## src/rtl/seq_detector_prog_if.sv

```systemverilog
// Bus bundle for seq_detector_prog: runtime configuration, qualified serial
// input and detector results. With SEQ_DETECTOR_PROG_MASK_EN defined the
// bundle also carries the per-bit compare mask.
interface seq_detector_prog_if #(
  parameter int unsigned SEQ_LEN = 8,
  parameter int unsigned CNT_W   = 8
);
  localparam int unsigned LEN_W = $clog2(SEQ_LEN + 1);

  logic               cfg_load;
  logic [SEQ_LEN-1:0] cfg_pattern;
  logic [LEN_W-1:0]   cfg_len;
  logic               cfg_overlap;
`ifdef SEQ_DETECTOR_PROG_MASK_EN
  logic [SEQ_LEN-1:0] cfg_mask;
`endif
  logic               din_valid;
  logic               din;
  logic               match;
  logic [CNT_W-1:0]   match_cnt;
  logic               armed;

`ifdef SEQ_DETECTOR_PROG_MASK_EN
  modport master (
    output cfg_load, cfg_pattern, cfg_len, cfg_overlap, cfg_mask, din_valid, din,
    input  match, match_cnt, armed
  );
  modport slave (
    input  cfg_load, cfg_pattern, cfg_len, cfg_overlap, cfg_mask, din_valid, din,
    output match, match_cnt, armed
  );
`else
  modport master (
    output cfg_load, cfg_pattern, cfg_len, cfg_overlap, din_valid, din,
    input  match, match_cnt, armed
  );
  modport slave (
    input  cfg_load, cfg_pattern, cfg_len, cfg_overlap, din_valid, din,
    output match, match_cnt, armed
  );
`endif
endinterface

```

## src/rtl/seq_detector_prog.sv

```systemverilog
// Runtime-programmable serial bit-sequence detector.
// Pattern (bit[len-1] received first), length and overlap mode are latched on
// cfg_load. match is a same-cycle Mealy pulse; match_cnt saturates; armed says
// the next valid bit can complete a match.
// Optional feature: SEQ_DETECTOR_PROG_MASK_EN adds a per-bit don't-care mask.
module seq_detector_prog #(
  parameter int unsigned SEQ_LEN = 8,
  parameter int unsigned CNT_W   = 8
) (
  input  logic               clk,
  input  logic               rst,
  seq_detector_prog_if.slave bus
);
  localparam int unsigned     LEN_W    = $clog2(SEQ_LEN + 1);
  localparam logic [LEN_W-1:0] LEN_MAX  = LEN_W'(SEQ_LEN);
  localparam logic [LEN_W-1:0] FILL_MAX = LEN_W'(SEQ_LEN - 1);

  logic [SEQ_LEN-1:0] r_pattern;
  logic [LEN_W-1:0]   r_len;
  logic               r_overlap;
  logic [SEQ_LEN-2:0] r_hist;
  logic [LEN_W-1:0]   r_fill;
  logic [CNT_W-1:0]   r_cnt;
  logic               r_armed;
`ifdef SEQ_DETECTOR_PROG_MASK_EN
  logic [SEQ_LEN-1:0] r_mask;
`endif

  logic [SEQ_LEN-1:0] w_window;
  logic [SEQ_LEN-1:0] w_cmp_mask;
  logic [LEN_W-1:0]   w_len_m1;
  logic [LEN_W-1:0]   w_len_clamped;
  logic [LEN_W-1:0]   w_fill_next;
  logic               w_bit_take;
  logic               w_match;

  assign w_window   = {r_hist, bus.din};
  assign w_len_m1   = r_len - LEN_W'(1);
  assign w_bit_take = bus.din_valid & ~bus.cfg_load;

  // Compare mask: only bits below the active length take part.
  always_comb begin
    w_cmp_mask = '0;
    for (int unsigned i = 0; i < SEQ_LEN; i++) begin
      w_cmp_mask[i] = (LEN_W'(i) < r_len);
    end
`ifdef SEQ_DETECTOR_PROG_MASK_EN
    w_cmp_mask = w_cmp_mask & r_mask;
`endif
  end

  // Mealy match: window must hold len-1 bits since the last clear plus din.
  assign w_match = w_bit_take & (r_fill >= w_len_m1) &
                   (((w_window ^ r_pattern) & w_cmp_mask) == '0);

  // Clamp the loaded length into 1..SEQ_LEN.
  always_comb begin
    w_len_clamped = bus.cfg_len;
    if (bus.cfg_len == '0) begin
      w_len_clamped = LEN_W'(1);
    end else if (bus.cfg_len > LEN_MAX) begin
      w_len_clamped = LEN_MAX;
    end
  end

  // Next fill: cleared by config load or a non-overlapping match, else saturating count.
  always_comb begin
    w_fill_next = r_fill;
    if (bus.cfg_load) begin
      w_fill_next = '0;
    end else if (bus.din_valid) begin
      if (w_match && !r_overlap) begin
        w_fill_next = '0;
      end else if (r_fill < FILL_MAX) begin
        w_fill_next = r_fill + LEN_W'(1);
      end
    end
  end

  // Configuration registers.
  always_ff @(posedge clk or negedge rst) begin
    if (!rst) begin
      r_pattern <= '1;
      r_len     <= LEN_MAX;
      r_overlap <= 1'b1;
`ifdef SEQ_DETECTOR_PROG_MASK_EN
      r_mask    <= '1;
`endif
    end else if (bus.cfg_load) begin
      r_pattern <= bus.cfg_pattern;
      r_len     <= w_len_clamped;
      r_overlap <= bus.cfg_overlap;
`ifdef SEQ_DETECTOR_PROG_MASK_EN
      r_mask    <= bus.cfg_mask;
`endif
    end
  end

  // Bit history, newest bit at index 0.
  always_ff @(posedge clk or negedge rst) begin
    if (!rst) begin
      r_hist <= '0;
    end else if (w_bit_take) begin
      r_hist <= w_window[SEQ_LEN-2:0];
    end
  end

  // Fill level and armed flag (next fill against the current length).
  always_ff @(posedge clk or negedge rst) begin
    if (!rst) begin
      r_fill  <= '0;
      r_armed <= 1'b0;
    end else begin
      r_fill  <= w_fill_next;
      r_armed <= (w_fill_next >= w_len_m1);
    end
  end

  // Saturating match counter, cleared on config load.
  always_ff @(posedge clk or negedge rst) begin
    if (!rst) begin
      r_cnt <= '0;
    end else if (bus.cfg_load) begin
      r_cnt <= '0;
    end else if (w_match && (r_cnt != '1)) begin
      r_cnt <= r_cnt + CNT_W'(1);
    end
  end

  assign bus.match     = w_match;
  assign bus.match_cnt = r_cnt;
  assign bus.armed     = r_armed;

endmodule

```

## src/flat_wrapper.sv

```systemverilog
// flat-port wrapper written by rule: the top's interface ports become plain ports
module seq_detector_prog_flat 
#(
  parameter int unsigned SEQ_LEN = 8,
  parameter int unsigned CNT_W   = 8
)
  (clk, rst, bus_cfg_load, bus_cfg_pattern, bus_cfg_len, bus_cfg_overlap, bus_din_valid, bus_din, bus_match, bus_match_cnt, bus_armed);
  seq_detector_prog_if #(.SEQ_LEN(SEQ_LEN), .CNT_W(CNT_W)) bus_i ();
  input  logic clk;
  input  logic rst;
  input wire logic [$bits(bus_i.cfg_load)-1:0] bus_cfg_load;
  input wire logic [$bits(bus_i.cfg_pattern)-1:0] bus_cfg_pattern;
  input wire logic [$bits(bus_i.cfg_len)-1:0] bus_cfg_len;
  input wire logic [$bits(bus_i.cfg_overlap)-1:0] bus_cfg_overlap;
  input wire logic [$bits(bus_i.din_valid)-1:0] bus_din_valid;
  input wire logic [$bits(bus_i.din)-1:0] bus_din;
  output wire logic [$bits(bus_i.match)-1:0] bus_match;
  output wire logic [$bits(bus_i.match_cnt)-1:0] bus_match_cnt;
  output wire logic [$bits(bus_i.armed)-1:0] bus_armed;
  assign bus_i.cfg_load = bus_cfg_load;
  assign bus_i.cfg_pattern = bus_cfg_pattern;
  assign bus_i.cfg_len = bus_cfg_len;
  assign bus_i.cfg_overlap = bus_cfg_overlap;
  assign bus_i.din_valid = bus_din_valid;
  assign bus_i.din = bus_din;
  assign bus_match = bus_i.match;
  assign bus_match_cnt = bus_i.match_cnt;
  assign bus_armed = bus_i.armed;
  seq_detector_prog #(.SEQ_LEN(SEQ_LEN), .CNT_W(CNT_W)) u_core (.clk(clk), .rst(rst), .bus(bus_i));
endmodule
```

## config.mk

```make
export PLATFORM = ihp-sg13g2
export DESIGN_NAME = seq_detector_prog_flat
export DESIGN_NICKNAME = d
export VERILOG_FILES = /design/src/rtl/seq_detector_prog_if.sv /design/src/rtl/seq_detector_prog.sv /design/src/flat_wrapper.sv
export SDC_FILE = /design/constraint.sdc
export NUM_CORES = 1
export LEC_CHECK = 0
export BUFFER_PORTS_ARGS = -buffer_cell sg13g2_buf_4
export CAP_MARGIN = 0
export CORE_ASPECT_RATIO = 1.25
export CORE_UTILIZATION = 35
export CTS_CLUSTER_SIZE = 8
export DETAILED_ROUTE_END_ITERATION = 6
export PLACE_DENSITY = 0.53
export SLEW_MARGIN = 25
export SYNTH_ARGS = -nofsm -noshare
export SYNTH_HDL_FRONTEND = slang
export SYNTH_SLANG_ARGS = --single-unit
```

## constraint.sdc

```tcl
create_clock -name clk -period 1.7 [get_ports clk]
set_input_delay 0.17 -clock clk [delete_from_list [all_inputs] [get_ports clk]]
set_output_delay 0.17 -clock clk [all_outputs]
set_load 0.005 [all_outputs]
```

## ihp-sg13g2_excerpts/config.mk

```make
# From ihp-sg13g2/config.mk (excerpt)
# A value set with ?= is a default, which the design's own settings replace.
export DONT_USE_CELLS += \
sg13g2_lgcp_1 \
sg13g2_sighold \
sg13g2_slgcp_1 \
sg13g2_dfrbp_2
export IO_PLACER_V ?= Metal2
export IO_PLACER_H ?= Metal3
export CORE_MARGIN ?= 17.5
export PLACE_DENSITY ?= 0.65
export MIN_ROUTING_LAYER    ?= Metal2
export MAX_ROUTING_LAYER    ?= Metal5
```

## ihp-sg13g2_excerpts/tech.lef

```lef
# From ihp-sg13g2/lef/sg13g2_tech.lef (excerpt)
LAYER Metal2
  TYPE ROUTING ;
  DIRECTION VERTICAL ;
  PITCH 0.48 ;
  WIDTH 0.20 ;
END Metal2
LAYER Metal3
  TYPE ROUTING ;
  DIRECTION HORIZONTAL ;
  PITCH 0.42 ;
  WIDTH 0.20 ;
END Metal3
LAYER Metal4
  TYPE ROUTING ;
  DIRECTION VERTICAL ;
  PITCH 0.48 ;
  WIDTH 0.20 ;
END Metal4
LAYER Metal5
  TYPE ROUTING ;
  DIRECTION HORIZONTAL ;
  PITCH 0.42 ;
  WIDTH 0.20 ;
END Metal5
# From ihp-sg13g2/lef/sg13g2_stdcell.lef (excerpt)
SITE CoreSite
  CLASS CORE ;
  SIZE 0.48 BY 3.78 ;
END CoreSite
```

## ihp-sg13g2_excerpts/setRC.tcl

```tcl
# From ihp-sg13g2/setRC.tcl (excerpt)
# Resistance in kohm and capacitance in pF, per um of wire. Final timing uses extracted values instead.
set_layer_rc -layer Metal2 -resistance 2.53519E-03 -capacitance 1.69121E-04
set_layer_rc -layer Metal3 -resistance 1.54329E-03 -capacitance 1.82832E-04
set_layer_rc -layer Metal4 -resistance 6.31424E-04 -capacitance 1.66454E-04
set_layer_rc -layer Metal5 -resistance 6.84051E-04 -capacitance 8.57431E-05
set_wire_rc -signal -resistance 2.07259E-03 -capacitance 1.73072E-04
set_wire_rc -clock -resistance 2.48603E-03 -capacitance 1.44812E-04
```

## ihp-sg13g2_excerpts/cells.lib

```liberty
/* Parts of the Liberty data used for synthesis and timing (excerpt, values as in the source).
   Cells: for some kinds of gate, the type with the most total area after synthesis of the first
   run. Some cells of the worst setup path after synthesis of the first run are included. Some of
   that path's arcs have their delay table, in full. Of an arc's conditions, only those that set its
   delay on the path are kept. The other tables are samples, cut to their first index points.
   Everything else is left out. */
/* ihp-sg13g2/lib/sg13g2_stdcell_typ_1p20V_25C.lib */
library (sg13g2_stdcell_typ_1p20V_25C) {
  delay_model : table_lookup;
  capacitive_load_unit (1,pf);
  leakage_power_unit : "1pW";
  time_unit : "1ns";
  voltage_unit : "1V";
  nom_temperature : 25;
  nom_voltage : 1.2;
  operating_conditions (sg13g2_stdcell_typ_1p20V_25C) {
    process : 1;
    temperature : 25;
    voltage : 1.2;
  }
  lu_table_template (TIMING_DELAY_7x7ds1) {
    variable_1 : input_net_transition;
    variable_2 : total_output_net_capacitance;
  }
  power_lut_template (passive_POWER_7x1ds1) {
    variable_1 : input_transition_time;
  }
  cell (sg13g2_a21oi_1) {
    area : 9.072;
    cell_leakage_power : 114.477;
    pin (Y) {
      direction : "output";
      function : "!((A1*A2)+B1)";
    }
    pin (A1) {
      direction : "input";
      capacitance : 0.00301392;
      rise_capacitance : 0.00298592;
      fall_capacitance : 0.00304192;
    }
    pin (A2) {
      direction : "input";
      capacitance : 0.00304949;
      rise_capacitance : 0.00309582;
      fall_capacitance : 0.00300316;
    }
    pin (B1) {
      direction : "input";
      capacitance : 0.00287829;
      rise_capacitance : 0.0029488;
      fall_capacitance : 0.00280779;
    }
  }
  cell (sg13g2_dfrbpq_1) {
    area : 48.9888;
    cell_leakage_power : 510.516;
    pin (Q) {
      direction : "output";
      function : "IQ";
    }
    pin (CLK) {
      direction : "input";
      capacitance : 0.00276968;
      rise_capacitance : 0.00296935;
      fall_capacitance : 0.00253673;
      internal_power () {
        rise_power (passive_POWER_7x1ds1) {
          index_1 ("0.0186, 0.0966, 0.174");
          values ( \
            "0.0110468, 0.0106605, 0.0106869" \
          );
        }
      }
    }
    pin (D) {
      direction : "input";
      capacitance : 0.00141962;
      rise_capacitance : 0.00140953;
      fall_capacitance : 0.00142972;
    }
    pin (RESET_B) {
      direction : "input";
      capacitance : 0.00508666;
      rise_capacitance : 0.00509659;
      fall_capacitance : 0.00507838;
    }
    ff (IQ,IQN) {
      clear : "RESET_B'";
      clocked_on : "CLK";
      next_state : "D";
    }
  }
  cell (sg13g2_mux2_1) {
    area : 18.144;
    cell_leakage_power : 246.339;
    pin (X) {
      direction : "output";
      function : "(!S*A0)+(S*A1)";
      timing () {
        related_pin : "S";
        timing_sense : negative_unate;
        timing_type : combinational;
        when : "(A0 * !A1)";
        cell_rise (TIMING_DELAY_7x7ds1) {
          index_1 ("0.0186, 0.0966, 0.174, 0.3294, 0.6408, 1.263, 2.5074");
          index_2 ("0.001, 0.0234, 0.039, 0.0648, 0.108, 0.18, 0.3");
          values ( \
            "0.115562, 0.184804, 0.228487, 0.300162, 0.420002, 0.619189, 0.950864", \
            "0.148863, 0.218209, 0.261906, 0.333675, 0.453421, 0.652689, 0.984593", \
            "0.169573, 0.238893, 0.282511, 0.354227, 0.473924, 0.673092, 1.00505", \
            "0.198968, 0.268352, 0.312032, 0.383808, 0.503451, 0.702602, 1.03451", \
            "0.239616, 0.309238, 0.352924, 0.424786, 0.544443, 0.743686, 1.07545", \
            "0.291374, 0.361519, 0.405289, 0.477068, 0.596893, 0.796155, 1.12786", \
            "0.354329, 0.426147, 0.46997, 0.541779, 0.661602, 0.861093, 1.19323" \
          );
        }
      }
    }
    pin (A0) {
      direction : "input";
      capacitance : 0.00278055;
      rise_capacitance : 0.00282301;
      fall_capacitance : 0.00273808;
    }
    pin (A1) {
      direction : "input";
      capacitance : 0.00288461;
      rise_capacitance : 0.0029269;
      fall_capacitance : 0.00284232;
    }
    pin (S) {
      direction : "input";
      capacitance : 0.00505031;
      rise_capacitance : 0.00509659;
      fall_capacitance : 0.00500403;
    }
  }
  cell (sg13g2_nand4_1) {
    area : 10.8864;
    pin (Y) {
      direction : "output";
      function : "!(A*B*C*D)";
      timing () {
        related_pin : "D";
        timing_sense : negative_unate;
        timing_type : combinational;
        cell_fall (TIMING_DELAY_7x7ds1) {
          index_1 ("0.0186, 0.0966, 0.174, 0.3294, 0.6408, 1.263, 2.5074");
          index_2 ("0.001, 0.0234, 0.039, 0.0648, 0.108, 0.18, 0.3");
          values ( \
            "0.0829563, 0.26089, 0.383439, 0.585524, 0.924268, 1.4886, 2.429", \
            "0.108794, 0.289985, 0.412895, 0.615797, 0.954387, 1.51909, 2.45905", \
            "0.1265, 0.313436, 0.436884, 0.639755, 0.978807, 1.54337, 2.48389", \
            "0.15249, 0.354015, 0.480567, 0.684932, 1.02435, 1.58912, 2.53059", \
            "0.187634, 0.422377, 0.557601, 0.77073, 1.11463, 1.68012, 2.62139", \
            "0.228723, 0.531543, 0.685669, 0.918641, 1.28188, 1.86062, 2.80524", \
            "0.284925, 0.693449, 0.885356, 1.15815, 1.56272, 2.18255, 3.1595" \
          );
        }
      }
    }
    pin (A) {
      direction : "input";
      capacitance : 0.00287103;
      rise_capacitance : 0.00290247;
      fall_capacitance : 0.00283958;
    }
    pin (B) {
      direction : "input";
      capacitance : 0.00301034;
      rise_capacitance : 0.00310698;
      fall_capacitance : 0.00291369;
    }
    pin (C) {
      direction : "input";
      capacitance : 0.00302907;
      rise_capacitance : 0.00313842;
      fall_capacitance : 0.00291972;
    }
    pin (D) {
      direction : "input";
      capacitance : 0.00299934;
      rise_capacitance : 0.00312127;
      fall_capacitance : 0.00287742;
    }
  }
  cell (sg13g2_nor2_1) {
    area : 7.2576;
    cell_leakage_power : 82.9235;
    pin (Y) {
      direction : "output";
      function : "!(A+B)";
    }
    pin (A) {
      direction : "input";
      capacitance : 0.00304068;
      rise_capacitance : 0.00301218;
      fall_capacitance : 0.00306918;
    }
    pin (B) {
      direction : "input";
      capacitance : 0.00291906;
      rise_capacitance : 0.00299277;
      fall_capacitance : 0.00284534;
    }
  }
  cell (sg13g2_xnor2_1) {
    area : 14.5152;
    cell_leakage_power : 194.767;
    pin (Y) {
      direction : "output";
      function : "!(A^B)";
    }
    pin (A) {
      direction : "input";
      capacitance : 0.00562179;
      rise_capacitance : 0.00565498;
      fall_capacitance : 0.0055886;
    }
    pin (B) {
      direction : "input";
      capacitance : 0.00508831;
      rise_capacitance : 0.00510961;
      fall_capacitance : 0.00506701;
    }
  }
}
```

== After elaboration in Yosys (flattened, before gate mapping) ==
Index checks and enable logic that the tools add are counted.

* Register bits: 33
* Output and inout port bits: 10
* Logic and storage cells: 43
* Bits of input ports: 18

* Bitwise gates (word level): 6
* Add/sub/neg operators: 3
* Reduce and logical (&&, ||, !) cells: 6
* Mux-type cells: 8
* Magnitude comparators: 12
* Equality and inequality tests: 1

{| class="wikitable"
|+ Operator list
! cell !! count
|-
| $mux 4 || 6
|-
| $lt 3x4->1 const A || 4
|-
| $mux 8 || 2
|-
| $add 8x1->8 const B || 1
|-
| $and 8x8->8 || 1
|-
| $ge 4x4->1 || 2
|-
| $logic_not 8->1 || 1
|-
| $lt 1x4->1 const A || 2
|-
| $lt 2x4->1 const A || 2
|-
| $ne 8x8->1 const B || 1
|-
| $xor 8x8->8 || 1
|-
| $add 4x1->4 const B || 1
|-
| $gt 4x4->1 const B || 1
|-
| $logic_not 4->1 || 1
|-
| $lt 4x3->1 const B || 1
|-
| $sub 4x1->4 const B || 1
|-
| $and 1x1->1 || 3
|-
| $logic_and 1x1->1 || 2
|-
| $reduce_bool 2->1 || 1
|-
| $logic_not 1->1 || 1
|-
| $not 1->1 || 1
|}

== Longest topological paths before layout ==
Gate-level depths: netlist of the first run.

* Depth after elaboration: 9
* Gate-level depth with buffers: 8
* Depth with buffers taken out: 6

== Worst setup path after synthesis of the first run ==
Ideal clock, no wire load.

* Path type: reg-to-reg
* Start: register u_core.r_len[1]
* End: register u_core.r_cnt[3] (netlist: u_core.bus.match_cnt[3])
* Setup slack: 0.376 ns
* Buffers on the path: 1
* Period minus slack after synthesis: 1.324 ns
* Stages on the path, launching flop included: 8
* Data arrival time: 1.205 ns
* Setup time: 0.118 ns
* Required time: 1.582 ns
* Cell sequence: dfrbpq_1 buf_8 or2_1 o21ai_1 nand3_1 nor4_2 nand4_1 mux2_1

* Word-level cells in the longest chain between the ends: 6
* Elaborated cells on any way between the ends: 16
* Those cells by class: add/sub: 1; order compare: 9; bitwise: 3; reduce/logical: 3

{| class="wikitable"
|+ Ends and longest elaborated chain
! element !! line !! text
|-
| from (decl) || seq_detector_prog.sv:19 || <nowiki>logic [LEN_W-1:0] r_len;</nowiki>
|-
| from (signal assigned) || seq_detector_prog.sv:91 || <nowiki>r_len <= w_len_clamped;</nowiki>
|-
| $sub 4x1->4 (tied with other cells) || seq_detector_prog.sv:38 || <nowiki>assign w_len_m1 = r_len - LEN_W'(1);</nowiki>
|-
| $ge 4x4->1 or $and 8x8->8 (tied branches) || seq_detector_prog.sv:53, seq_detector_prog.sv:54 ||
|-
| $and 1x1->1 or $logic_not 8->1 (tied branches) || seq_detector_prog.sv:53, seq_detector_prog.sv:54 ||
|-
| $and 1x1->1 * || seq_detector_prog.sv:53 || <nowiki>assign w_match = w_bit_take & (r_fill >= w_len_m1) &</nowiki>
|-
| $logic_and 1x1->1 * || seq_detector_prog.sv:125 || <nowiki>end else if (w_match && (r_cnt != '1)) begin</nowiki>
|-
| $reduce_bool 2->1 (no line) * || - ||
|-
| to (signal assigned) || seq_detector_prog.sv:126 || <nowiki>r_cnt <= r_cnt + CNT_W'(1);</nowiki>
|-
| to (decl) || seq_detector_prog.sv:23 || <nowiki>logic [CNT_W-1:0] r_cnt;</nowiki>
|}

Every way passes the cells marked *; elsewhere a longest branch is shown, timed or not.
A chain may end at the register's enable or synchronous reset.

== Worst setup path in the final report of the first run ==
* Start: register u_core.r_len[1]
* End: output port bus_match

* Word-level cells in the longest chain between the ends: 4
* Elaborated cells on any way between the ends: 14
* Those cells by class: add/sub: 1; order compare: 9; bitwise: 3; reduce/logical: 1

{| class="wikitable"
|+ Ends and longest elaborated chain
! element !! line !! text
|-
| $sub 4x1->4 (tied with other cells) || seq_detector_prog.sv:38 ||
|-
| $ge 4x4->1 or $and 8x8->8 (tied branches) || seq_detector_prog.sv:53, seq_detector_prog.sv:54 ||
|-
| $and 1x1->1 or $logic_not 8->1 (tied branches) || seq_detector_prog.sv:53, seq_detector_prog.sv:54 ||
|-
| $and 1x1->1 * || seq_detector_prog.sv:53 ||
|-
| to (decl) || flat_wrapper.sv:17 || <nowiki>output wire logic [$bits(bus_i.match)-1:0] bus_match;</nowiki>
|}

Marked as above.

== Use of the excerpt's cells after synthesis of the first run ==
{| class="wikitable"
|+ Cells by type
! cell !! count !! total area (µm²)
|-
| dfrbpq_1 || 33 || 1,616.6
|-
| mux2_1 || 13 || 235.9
|-
| nor2_1 || 23 || 166.9
|-
| a21oi_1 || 18 || 163.3
|-
| xnor2_1 || 8 || 116.1
|-
| nand4_1 || 4 || 43.5
|-
| types not in the excerpt (24) || 112 || 1,079.4
|-
| total || 211 || 3,421.8
|}

== Cell delays on the worst setup path before layout of the first run ==
Ideal clock, no wire load.

* Path type: reg-to-reg
* Clock arrival at the launching flip-flop: 0.0000 ns

{| class="wikitable"
|+ Arcs
! cell !! pins !! edge in and out !! slew at the input (ns) !! fanout !! load capacitance (pF) !! cell delay (ns)
|-
| dfrbpq_1 || CLK -> Q || rise -> fall || 0.0000 || 3 || 0.0132 || 0.1750
|-
| buf_8 || A -> X || fall -> fall || 0.0493 || 10 || 0.0311 || 0.0884
|-
| or2_1 || B -> X || fall -> fall || 0.0281 || 4 || 0.0114 || 0.1201
|-
| o21ai_1 || A1 -> Y || fall -> rise || 0.0526 || 1 || 0.0031 || 0.0941
|-
| nand3_1 || C -> Y || rise -> fall || 0.0725 || 3 || 0.0117 || 0.1416
|-
| nor4_2 || B -> Y || fall -> rise || 0.1225 || 7 || 0.0215 || 0.2614
|-
| nand4_1 || D -> Y || rise -> fall || 0.2411 || 1 || 0.0050 || 0.1723
|-
| mux2_1 || S -> X || fall -> rise || 0.1057 || 1 || 0.0014 || 0.1526
|}

* Data arrival time: 1.2055 ns
* Required time: 1.5819 ns
* Setup slack: 0.3764 ns

==> run_results.csv, run 1 <==
group,metric,value,unit
route,wl,6300,µm
placed_design,numPortBuffers,27,
sta,final-hold-violation-count,0,
finish,area_growth,19.35,%
route,first_pass_iters,4,
finish,nNetsFinal,283,
global_route,grt_max_degree,9,
power_and_ir_drop,leakage,343.0,nW
finish,instances_no_fill,270,
route,routedWlPerCell,23.33,µm
placed_design,placed_area,3863,µm²
placed_design,dpl.hpwl,4880,µm
cts,numCtsBuffers,9,
route,vias,1589,
sta,rsz0062_at_grt,"false",
route,drt-vias-per-instance,5.885,
worst_setup_path,cpMostUsedCell,"a221oi_1",
yosys,synth_top_area_share,47.24,%
worst_setup_path,worstSetupEndpointType,"output port",
floorplanning,rows,28,
sta,finalSetupViolCount,0,
worst_setup_path,critPathLaunchType,"register",
floorplanning,core,9297,µm²
finish,layout.core_utilization,43.93,%
sta,drv_fanout,0,
yosys,seq_area_frac_synth,47.24,%
yosys,synthCells,211,
sta,timing.slew.headroom,87.91,%
cts,cts_tree,"done",
worst_setup_path,crit_chain,"buf_2, inv_1, a221oi_1, a221oi_1, a22oi_1, and2_1, buf_4",
yosys,synth_area,3422,µm²
status,outcome,"complete, no violations",
cts,cts_root_buffer,"buf_4",
worst_setup_path,critPathKind,"register to output port",
yosys,synthTopCellsByCount,"dfrbpq_1, nor2_1, a21oi_1",
cts,clockBufferDepth,2,
worst_setup_path,path_max_fanout,8,
sta,fmax,654.6,MHz
cts,cts_num_sinks,33,
floorplanning,dieArea,17970,µm²
power_and_ir_drop,vdd_drop_max,0.008231,V
sta,finClkSkew,0.002334,ns
cts,insertion_delay,0.22,ns
placed_design,place_inst,249,
floorplanning,start_util,36.81,%
global_route,antenna_found_initial,0,
yosys,avgSynthCellArea,16.22,µm²
global_route,grt_pass1_vias,1726,
worst_setup_path,cp.arrival,1.36,ns
yosys,synth-main-ff-cell,"dfrbpq_1",
yosys,synth_nets,229,
sta,tightest_slew,0.3032,ns
yosys,synth-seq-cells,33,
global_route,grt_pass1_wl,10530,µm
finish,num-fill-cells,586,
route,wl_metal2,3594,µm
route,antenna_left,0,
yosys,synth_area_leaders,"dfrbpq_1, mux2_1, nor2_1",
floorplanning,ios,28,
finish,layout-drive-gt1-share,15.56,%
placed_design,gp_congestion,0.4806,
route,drtIter0Drc,93,
sta,fin_tns_setup,0,ns
finish,antenna_cells,0,
sta,fin_crit_sh,89.86,%
floorplanning,die_h,145.6,µm
power_and_ir_drop,pwr_density_cell,461.0,nW/µm²
global_route,grt_overflow_total,0,
worst_setup_path,crit_slowest_cell,"a22oi_1",
floorplanning,die_w,123.4,µm
sta,slew_viol_final,0,
route,dr_wl_metal3,2568,µm
sta,finalCriticalPeriod,1.528,ns
yosys,synth_top_cell_by_area,"dfrbpq_1",
flow_run,cap_violations,0,
route,drc,0,
global_route,track_usage,5.283,%
hold_path,hp-class,"input port to register",
cts,clkSlewWorstSetupHoldPaths,0.04,ns
yosys,yosysWarnings,1,
worst_setup_path,required,1.53,ns
route,dr_wl_metal4,137,µm
worst_setup_path,critPathMaxStageDelay,0.23,ns
cts,htree_levels,3,
yosys,synth.most_common_cell,"dfrbpq_1",
yosys,yosysUniqueCellTypes,30,
finish,fin_area,4084,µm²
floorplanning,taps,0,
==> cell type report <==
class	count	area [µm²]	area share [%]
Multi-Input combinational cell	158	1653	40.47
Sequential cell	33	1618	39.63
Timing Repair Buffer	53	589.7	14.44
Clock buffer	9	130.6	3.199
Inverter	10	54.43	1.333
Clock inverter	7	38.10	0.9329
==> repair_timing <==
item,CTS,global route
gates resized for setup,0,4
hold buffers,0,0
endpoints found under the setup margin,0,3
hold endpoints to repair,0,0
setup buffers,0,5
==> sequential cells by signal, indices dropped and copies added (netlist names) <==
register              flops
u_core.bus.match_cnt      8
u_core.r_pattern          8
u_core.r_overlap          1
u_core.r_len              4
u_core.r_fill             4
u_core.r_hist             7
u_core.bus.armed          1
==> cells by family (layout without fill, tap and decap cells) <==
family	Yosys count	count (layout)	share of synthesized area, %
AOI/OAI and AO/OA	42	42	12.56
xor gates and xnor gates	10	10	4.242
and+or+nand+nor	93	93	24.39
DFF	33	33	47.24
muxes	13	13	6.893
buffers and inverters	20	79	4.666
==> worst paths after layout <==
kind	slack, ns	cells after the start	to	from
min reg2reg	0.31	2	u_core.r_overlap$_DFFE_PN1P_	u_core.r_overlap$_DFFE_PN1P_
max	0.17	7	bus_match	u_core.r_len[1]$_DFFE_PN0P_
max reg2reg	0.21	6	u_core.bus.match_cnt[3]$_DFFE_PN0P_	u_core.r_len[0]$_DFFE_PN0P_
min in group asynchronous	0.17	1	u_core.bus.match_cnt[4]$_DFFE_PN0P_	rst
max in group asynchronous	1.23	2	u_core.r_fill[0]$_DFF_PN0_	rst
min	0.08	2	u_core.r_pattern[7]$_DFFE_PN1P_	bus_cfg_pattern[7]
==> per-stage QoR <==
step	hold WS (ns)	setup WS, ns	total power, mW
floorplan	0.2421	0.3764	1.392
detailed placement	0.2997	0.1565	1.486
global placement	0.2971	0.2216	1.485
global route	0.05436	0.003951	1.981
CTS	0.07128	0.01757	1.891
finish	0.08410	0.1723	1.883
==> routing by layer <==
layer	vias to the layer above	share of wire [%]	track usage (%)
Metal5	-	0	0
Metal4	0	2.2	0
Metal3	22	41	7.607
Metal2	700	57	14.41
Metal1	867	-	-
==> cells in the final DEF (no fill, tap or decap), drive strengths merged, types with 9 or more instances in the layout <==
cell    count
dfrbpq     33
mux2       13
nand3       9
o21ai      11
buf        62
nor2       23
a21oi      18
nand2      13
and2       10
nor2b      13
inv        17
==> report_power, final <==
group          switching (mW)  internal [mW]
Sequential             0.0502           1.16
Combinational           0.131          0.143
Clock                   0.194          0.206
Total                   0.375           1.51
==> worst max-delay path: cells and delay by family (launching register included) <==
kind / cells / cell delay, ns
compound gates: 3 / 0.46
flops: 1 / 0.21
buf+inv: 3 / 0.30
simple gates: 1 / 0.16
(Power assumes the default switching activity.)
==> run 2, diff against run 1 <==
--- a/config.mk
+++ b/config.mk
@@ -12,6 +12,7 @@
 export CTS_CLUSTER_SIZE = 8
 export DETAILED_ROUTE_END_ITERATION = 6
 export PLACE_DENSITY = 0.53
+export SETUP_SLACK_MARGIN = 0.2
 export SLEW_MARGIN = 25
 export SYNTH_ARGS = -nofsm -noshare
 export SYNTH_HDL_FRONTEND = slang
==> run 2 against run 1 <==
Net effect:
- worst hold slack got worse by 0.0040 ns
- setup slack better by 0.12 ns
- register-to-register slack better by 0.09 ns
- cell area up 3.9%
- clock skew about the same
- sequential cell count stayed put
- critical path depth up 1
- sequential share of layout area fell by 1.4 points
- largest cell class unchanged
- largest power group unchanged
==> run_results.csv, run 2 (synthesis results as in run 1) <==
group,metric,value,unit
status,outcome,"complete, no violations",
route,first_pass_iters,4,
power_and_ir_drop,leakage,333.0,nW
worst_setup_path,critPathKind,"register to output port",
worst_setup_path,crit_slowest_cell,"dfrbpq_2",
worst_setup_path,cp.arrival,1.24,ns
cts,cts_tree,"done",
worst_setup_path,critPathLaunchType,"register",
placed_design,gp_congestion,0.4806,
cts,clkSlewWorstSetupHoldPaths,0.04,ns
finish,instances_no_fill,283,
placed_design,placed_area,3863,µm²
placed_design,dpl.hpwl,4880,µm
floorplanning,core,9297,µm²
power_and_ir_drop,vdd_drop_max,0.004214,V
hold_path,hp-class,"input port to register",
route,antenna_left,0,
sta,slew_viol_final,0,
floorplanning,ios,28,
finish,final_common_cell,"buf_4",
floorplanning,die_w,123.4,µm
route,vias,1657,
placed_design,dp_slack,0.1565,ns
finish,nNetsFinal,296,
sta,drv_fanout,0,
worst_setup_path,path_max_fanout,4,
worst_setup_path,required,1.53,ns
floorplanning,die_h,145.6,µm
floorplanning,start_util,36.81,%
global_route,grt_overflow_total,0,
finish,fin_area,4244,µm²
global_route,grt_max_degree,9,
worst_setup_path,cpMostUsedCell,"buf_4",
route,wl,6551,µm
flow_run,cap_violations,0,
power_and_ir_drop,pwr_density_cell,452.7,nW/µm²
global_route,antenna_found_initial,0,
sta,finClkSkew,0.001922,ns
sta,rsz0062_at_grt,"true",
worst_setup_path,worstSetupEndpointType,"output port",
finish,antenna_cells,0,
placed_design,place_inst,249,
cts,cts_root_buffer,"buf_4",
finish,layout-drive-gt1-share,19.08,%
worst_setup_path,crit_buf_inv,3,
global_route,grt_pass1_wl,10680,µm
worst_setup_path,critPathMaxStageDelay,0.21,ns
placed_design,numPortBuffers,27,
route,routedWlPerCell,23.15,µm
sta,fin_crit_sh,82.86,%
sta,finalCriticalPeriod,1.409,ns
sta,tightest_slew,0.2577,ns
finish,final_cell_mix,"buf_4, buf_1, dfrbpq_1, nor2_1",
sta,timing.slew.headroom,89.72,%
finish,area_growth,24.02,%
cts,insertion_delay,0.23,ns
cts,clockBufferDepth,2,
global_route,grt_pass1_vias,1744,
route,drc,0,
sta,fin_tns_setup,0,ns
floorplanning,dieArea,17970,µm²
sta,fmax,709.9,MHz
cts,cts_num_sinks,33,
floorplanning,rows,28,
cts,numCtsBuffers,9,
sta,final-hold-violation-count,0,
cts,htree_levels,3,
floorplanning,taps,0,
route,drtIter0Drc,75,
worst_setup_path,cp_top_family,"simple AND/OR/NAND/NOR gates",
route,drt-vias-per-instance,5.855,
global_route,track_usage,5.367,%
power_and_ir_drop,power.total,1.921,mW
sta,finalSetupViolCount,0,
worst_setup_path,crit_chain,"buf_1, nand2b_1, o21ai_1, nand3_1, buf_4, nor3_2, and2_1, buf_4",
cts,hold_buffers,0,
sta,worst_slack,0.2914,ns
[run 2: stage by stage]
step	util, %	hold WS (ns)
2_1_floorplan	-	0.2421
3_3_place_gp	41.55	0.2971
3_5_place_dp	41.55	0.2997
4_1_cts	43.83	0.07128
5_1_grt	45.65	0.05399
6_report	45.65	0.08008
[run 2: layer usage]
metal   global-route usage (%)  wire length [µm]  vias up
Metal1                       -                 -      895
Metal2                   14.36              3741      734
Metal3                   7.938              2694       28
Metal4                       0               115        0
Metal5                       0                 0        -
[run 2: timing repair]
action                     in CTS  in global routing
gates cloned                    0                  0
setup buffers                   3                 15
pin swaps                       4                  8
resized for setup               4                 12
setup endpoints to repair       5                 14
[run 2: power breakdown]
part           internal [mW]  switching (mW)
combinational          0.167           0.142
clock                  0.206           0.194
sequential              1.16          0.0507
[run 2: path summary, 6_finish.rpt]
path,start,depth (start not counted),slack (ns),endpoint
max,u_core.r_len[2]$_DFFE_PN0P_,8,0.29,bus_match
min,bus_cfg_pattern[7],2,0.08,u_core.r_pattern[7]$_DFFE_PN1P_
max reg2reg,u_core.r_len[1]$_DFFE_PN0P_,9,0.30,u_core.bus.match_cnt[3]$_DFFE_PN0P_
min reg2reg,u_core.r_overlap$_DFFE_PN1P_,2,0.31,u_core.r_overlap$_DFFE_PN1P_
max in group asynchronous,rst,2,1.24,u_core.r_fill[0]$_DFF_PN0_
min in group asynchronous,rst,1,0.16,u_core.bus.match_cnt[0]$_DFFE_PN0P_
[run 2: layout make-up]
cell class	instances	area [µm²]
Inverter	10	54.43
Clock inverter	7	38.10
Fill cell	593	5053
Sequential cell	33	1624
Multi-Input combinational cell	158	1675
Clock buffer	9	130.6
Timing Repair Buffer	66	722.1
==> run 3, diff against run 2 <==
--- a/config.mk
+++ b/config.mk
@@ -5,13 +5,14 @@
 export SDC_FILE = /design/constraint.sdc
 export NUM_CORES = 1
 export LEC_CHECK = 0
+export ABC_AREA = 1
 export BUFFER_PORTS_ARGS = -buffer_cell sg13g2_buf_4
 export CAP_MARGIN = 0
 export CORE_ASPECT_RATIO = 1.25
 export CORE_UTILIZATION = 35
 export CTS_CLUSTER_SIZE = 8
 export DETAILED_ROUTE_END_ITERATION = 6
-export PLACE_DENSITY = 0.53
+export PLACE_DENSITY = 0.54
 export SETUP_SLACK_MARGIN = 0.2
 export SLEW_MARGIN = 25
 export SYNTH_ARGS = -nofsm -noshare
==> constraint.sdc (replaced) <==
create_clock -name clk -period 1.3 [get_ports clk]
set_input_delay 0.13 -clock clk [delete_from_list [all_inputs] [get_ports clk]]
set_output_delay 0.13 -clock clk [all_outputs]
set_load 0.005 [all_outputs]
==> run 3 against run 2 <==
Net effect:
- the run now ends with negative setup slack unresolved
- global-route usage decreased by 0.14 points
- non-clock buffer count grew 16
- synthesized cell count shrank 2.4%
- sequential power is 31% higher
- cell count up 6.4%
- clock power rose by 32%
- first-iteration DRC count up 41%
- area after synthesis fell by 7.1%
- critical path depth grew 7
- clock-buffer cell count stayed put
- sequential share of layout area is 0.25 points higher
==> run_results.csv, run 3 <==
group,metric,value,unit
global_route,antenna_found_initial,0,
yosys,synth-seq-cells,33,
power_and_ir_drop,leakage,296.7,nW
route,drt-vias-per-instance,5.090,
yosys,synthTopCellsByCount,"nand2_1, dfrbpq_1, inv_1, nor2_1, a21oi_1",
yosys,seq_area_frac_synth,50.86,%
yosys,synth_comb_area_leader,"simple AND/OR/NAND/NOR gates",
global_route,grt_pass1_vias,1609,
placed_design,place_inst,254,
global_route,grtUsagemetal4,0,%
status,violations,"negative setup slack",
power_and_ir_drop,pwr_density_cell,586.7,nW/µm²
floorplanning,core,8671,µm²
sta,finClkSkew,0.005050,ns
global_route,track_usage,5.231,%
global_route,grt_max_degree,9,
finish,layout.core_utilization,48.63,%
placed_design,dpl.hpwl,4200,µm
route,first_pass_iters,4,
floorplanning,dieArea,17020,µm²
worst_setup_path,critPathLaunchType,"register",
status,outcome,"finished, violations left",
route,wl,5841,µm
sta,final-hold-violation-count,0,
finish,fin_area,4217,µm²
flow_run,cap_violations,0,
floorplanning,ios,28,
sta,timing.slew.headroom,90.47,%
finish,layout-drive-gt1-share,30.56,%
finish,final_common_cell,"buf_1",
cts,cts_tree,"done",
placed_design,dp_slack,-0.07035,ns
floorplanning,die_w,120.2,µm
route,vias,1532,
floorplanning,taps,0,
yosys,synth-simple-area-share,25.23,%
power_and_ir_drop,vdd_drop_max,0.004407,V
sta,worst_slack,-0.1339,ns
cts,cts_num_sinks,33,
yosys,synth_area,3179,µm²
yosys,synth-main-ff-cell,"dfrbpq_1",
hold_path,hold_depth,2,
worst_setup_path,reg2regPathDepth,15,
sta,drv_fanout,0,
floorplanning,rows,27,
cts,hold_buffers,0,
global_route,grtUsagemetal2,13.76,%
cts,clockBufferDepth,2,
route,drc,0,
worst_setup_path,required,1.41,ns
worst_setup_path,critPathKind,"register to register",
placed_design,placed_area,3730,µm²
finish,antenna_cells,0,
finish,final_cell_mix,"buf_1, buf_4, dfrbpq_1, nand2_1, inv_1",
hold_path,hp-class,"input port to register",
placed_design,gp_congestion,0.4613,
worst_setup_path,cp.arrival,1.54,ns
sta,finalSetupViolCount,10,
finish,nNetsFinal,314,
cts,insertion_delay,0.22,ns
cts,cts_root_buffer,"buf_4",
route,dr_wl_metal4,166,µm
sta,slew_viol_final,0,
route,wl_metal2,3341,µm
yosys,yosysWarnings,1,
placed_design,numPortBuffers,27,
finish,instances_no_fill,301,
yosys,yosysUniqueCellTypes,25,
yosys,muxShareOfSynthArea,4.395,%
global_route,grt_pass1_wl,9460,µm
yosys,synth_top_area_share,50.86,%
route,antenna_left,0,
sta,tightest_slew,0.2389,ns
worst_setup_path,worstSetupEndpointType,"register",
sta,fmax,697.4,MHz
route,routedWlPerCell,19.41,µm
sta,finalCriticalPeriod,1.434,ns
sta,worst_hold_slack,0.04355,ns
power_and_ir_drop,power.total,2.474,mW
worst_setup_path,path_max_fanout,4,
yosys,synth.most_common_cell,"nand2_1",
cts,htree_levels,3,
sta,fin_tns_setup,-0.8428,ns
global_route,busiest_layer,"Metal2",
sta,rsz0062_at_grt,"true",
cts,numCtsBuffers,9,
floorplanning,start_util,36.66,%
yosys,synth_top_cell_by_area,"dfrbpq_1",
yosys,synth_nets,224,
cts,clkSlewWorstSetupHoldPaths,0.04,ns
global_route,grtUsagemetal3,7.816,%
finish,area_growth,32.65,%
yosys,synth_area_leaders,"dfrbpq_1, nand2_1, a21oi_1",
yosys,avgSynthCellArea,15.43,µm²
floorplanning,die_h,141.6,µm
yosys,synth_compound_area_share,9.475,%
global_route,grt_overflow_total,0,
yosys,synthXorXnorAreaFrac,4.110,%
route,drtIter0Drc,106,
yosys,synthCells,206,
route,dr_wl_metal3,2333,µm
sta,fin_crit_sh,110.3,%
-- run 3: changes by cell type after synthesis, moves of 7 or more --
| cell | delta |
|---|---|
| and2_1 | -8 |
| inv_1 | +12 |
| mux2_1 | -13 |
| mux2_2 | +7 |
| nand2_1 | +22 |
| nor2_2 | +9 |
| nor2b_1 | -11 |
-- run 3: kinds of logic (layout without fill, tap and decap cells) --
logic type | Yosys count | in the layout
and+or+nand+nor | 95 | 95
xor gates and xnor gates | 9 | 9
muxes | 7 | 7
buffers and inverters | 30 | 125
DFF | 33 | 33
AOI/OAI and AO/OA | 32 | 32
-- run 3: where the power goes --
group	switching, mW	internal (mW)
sequential	0.0601	1.52
clock	0.257	0.269
combinational	0.170	0.202
total	0.487	1.99
-- run 3: final cells by class --
| cell class | count | area, µm² |
|---|---|---|
| Inverter | 27 | 168.7 |
| Clock inverter | 7 | 38.10 |
| Fill cell | 550 | 4454 |
| Clock buffer | 9 | 130.6 |
| Multi-Input combinational cell | 143 | 1426 |
| Timing Repair Buffer | 82 | 829.2 |
| Sequential cell | 33 | 1624 |
-- run 3: final timing paths --
kind | startpoint | to | slack, ns
max | u_core.r_len[0]$_DFFE_PN0P_ | u_core.bus.armed$_DFF_PN0_ | -0.13
min | bus_cfg_pattern[2] | u_core.r_pattern[2]$_DFFE_PN1P_ | 0.04
max reg2reg | u_core.r_len[0]$_DFFE_PN0P_ | u_core.bus.armed$_DFF_PN0_ | -0.13
min reg2reg | u_core.bus.match_cnt[2]$_DFFE_PN0P_ | u_core.bus.match_cnt[2]$_DFFE_PN0P_ | 0.30
max in group asynchronous | rst | u_core.r_fill[2]$_DFF_PN0_ | 0.87
min in group asynchronous | rst | u_core.bus.match_cnt[7]$_DFFE_PN0P_ | 0.12
-- run 3: metal layers --
metal / share of wire [%] / vias to the layer above
Metal5: 0 / -
Metal4: 2.8 / 0
Metal3: 40 / 27
Metal2: 57 / 631
Metal1: - / 874
-- run 3: worst max-delay path, cell delays in order, from the launching register on --
cell and delay [ns]:
dfrbpq_2 0.20, nor2_2 0.12, xnor2_1 0.13, buf_2 0.12, nor2_2 0.04, nor2_2 0.06
nor2_2 0.05, nor2_2 0.05, nand3_1 0.14, buf_1 0.11, nand2_2 0.04, nand3_1 0.09
nand2_1 0.05, nand2_1 0.06, nand2_1 0.04, nand2_1 0.04
-- run 3: what timing repair did --
action                                  4_1_cts  5_1_grt
endpoints found under the setup margin       14       14
setup buffers                                26        5
pin swaps                                    13        6
gates resized for setup                      11        9
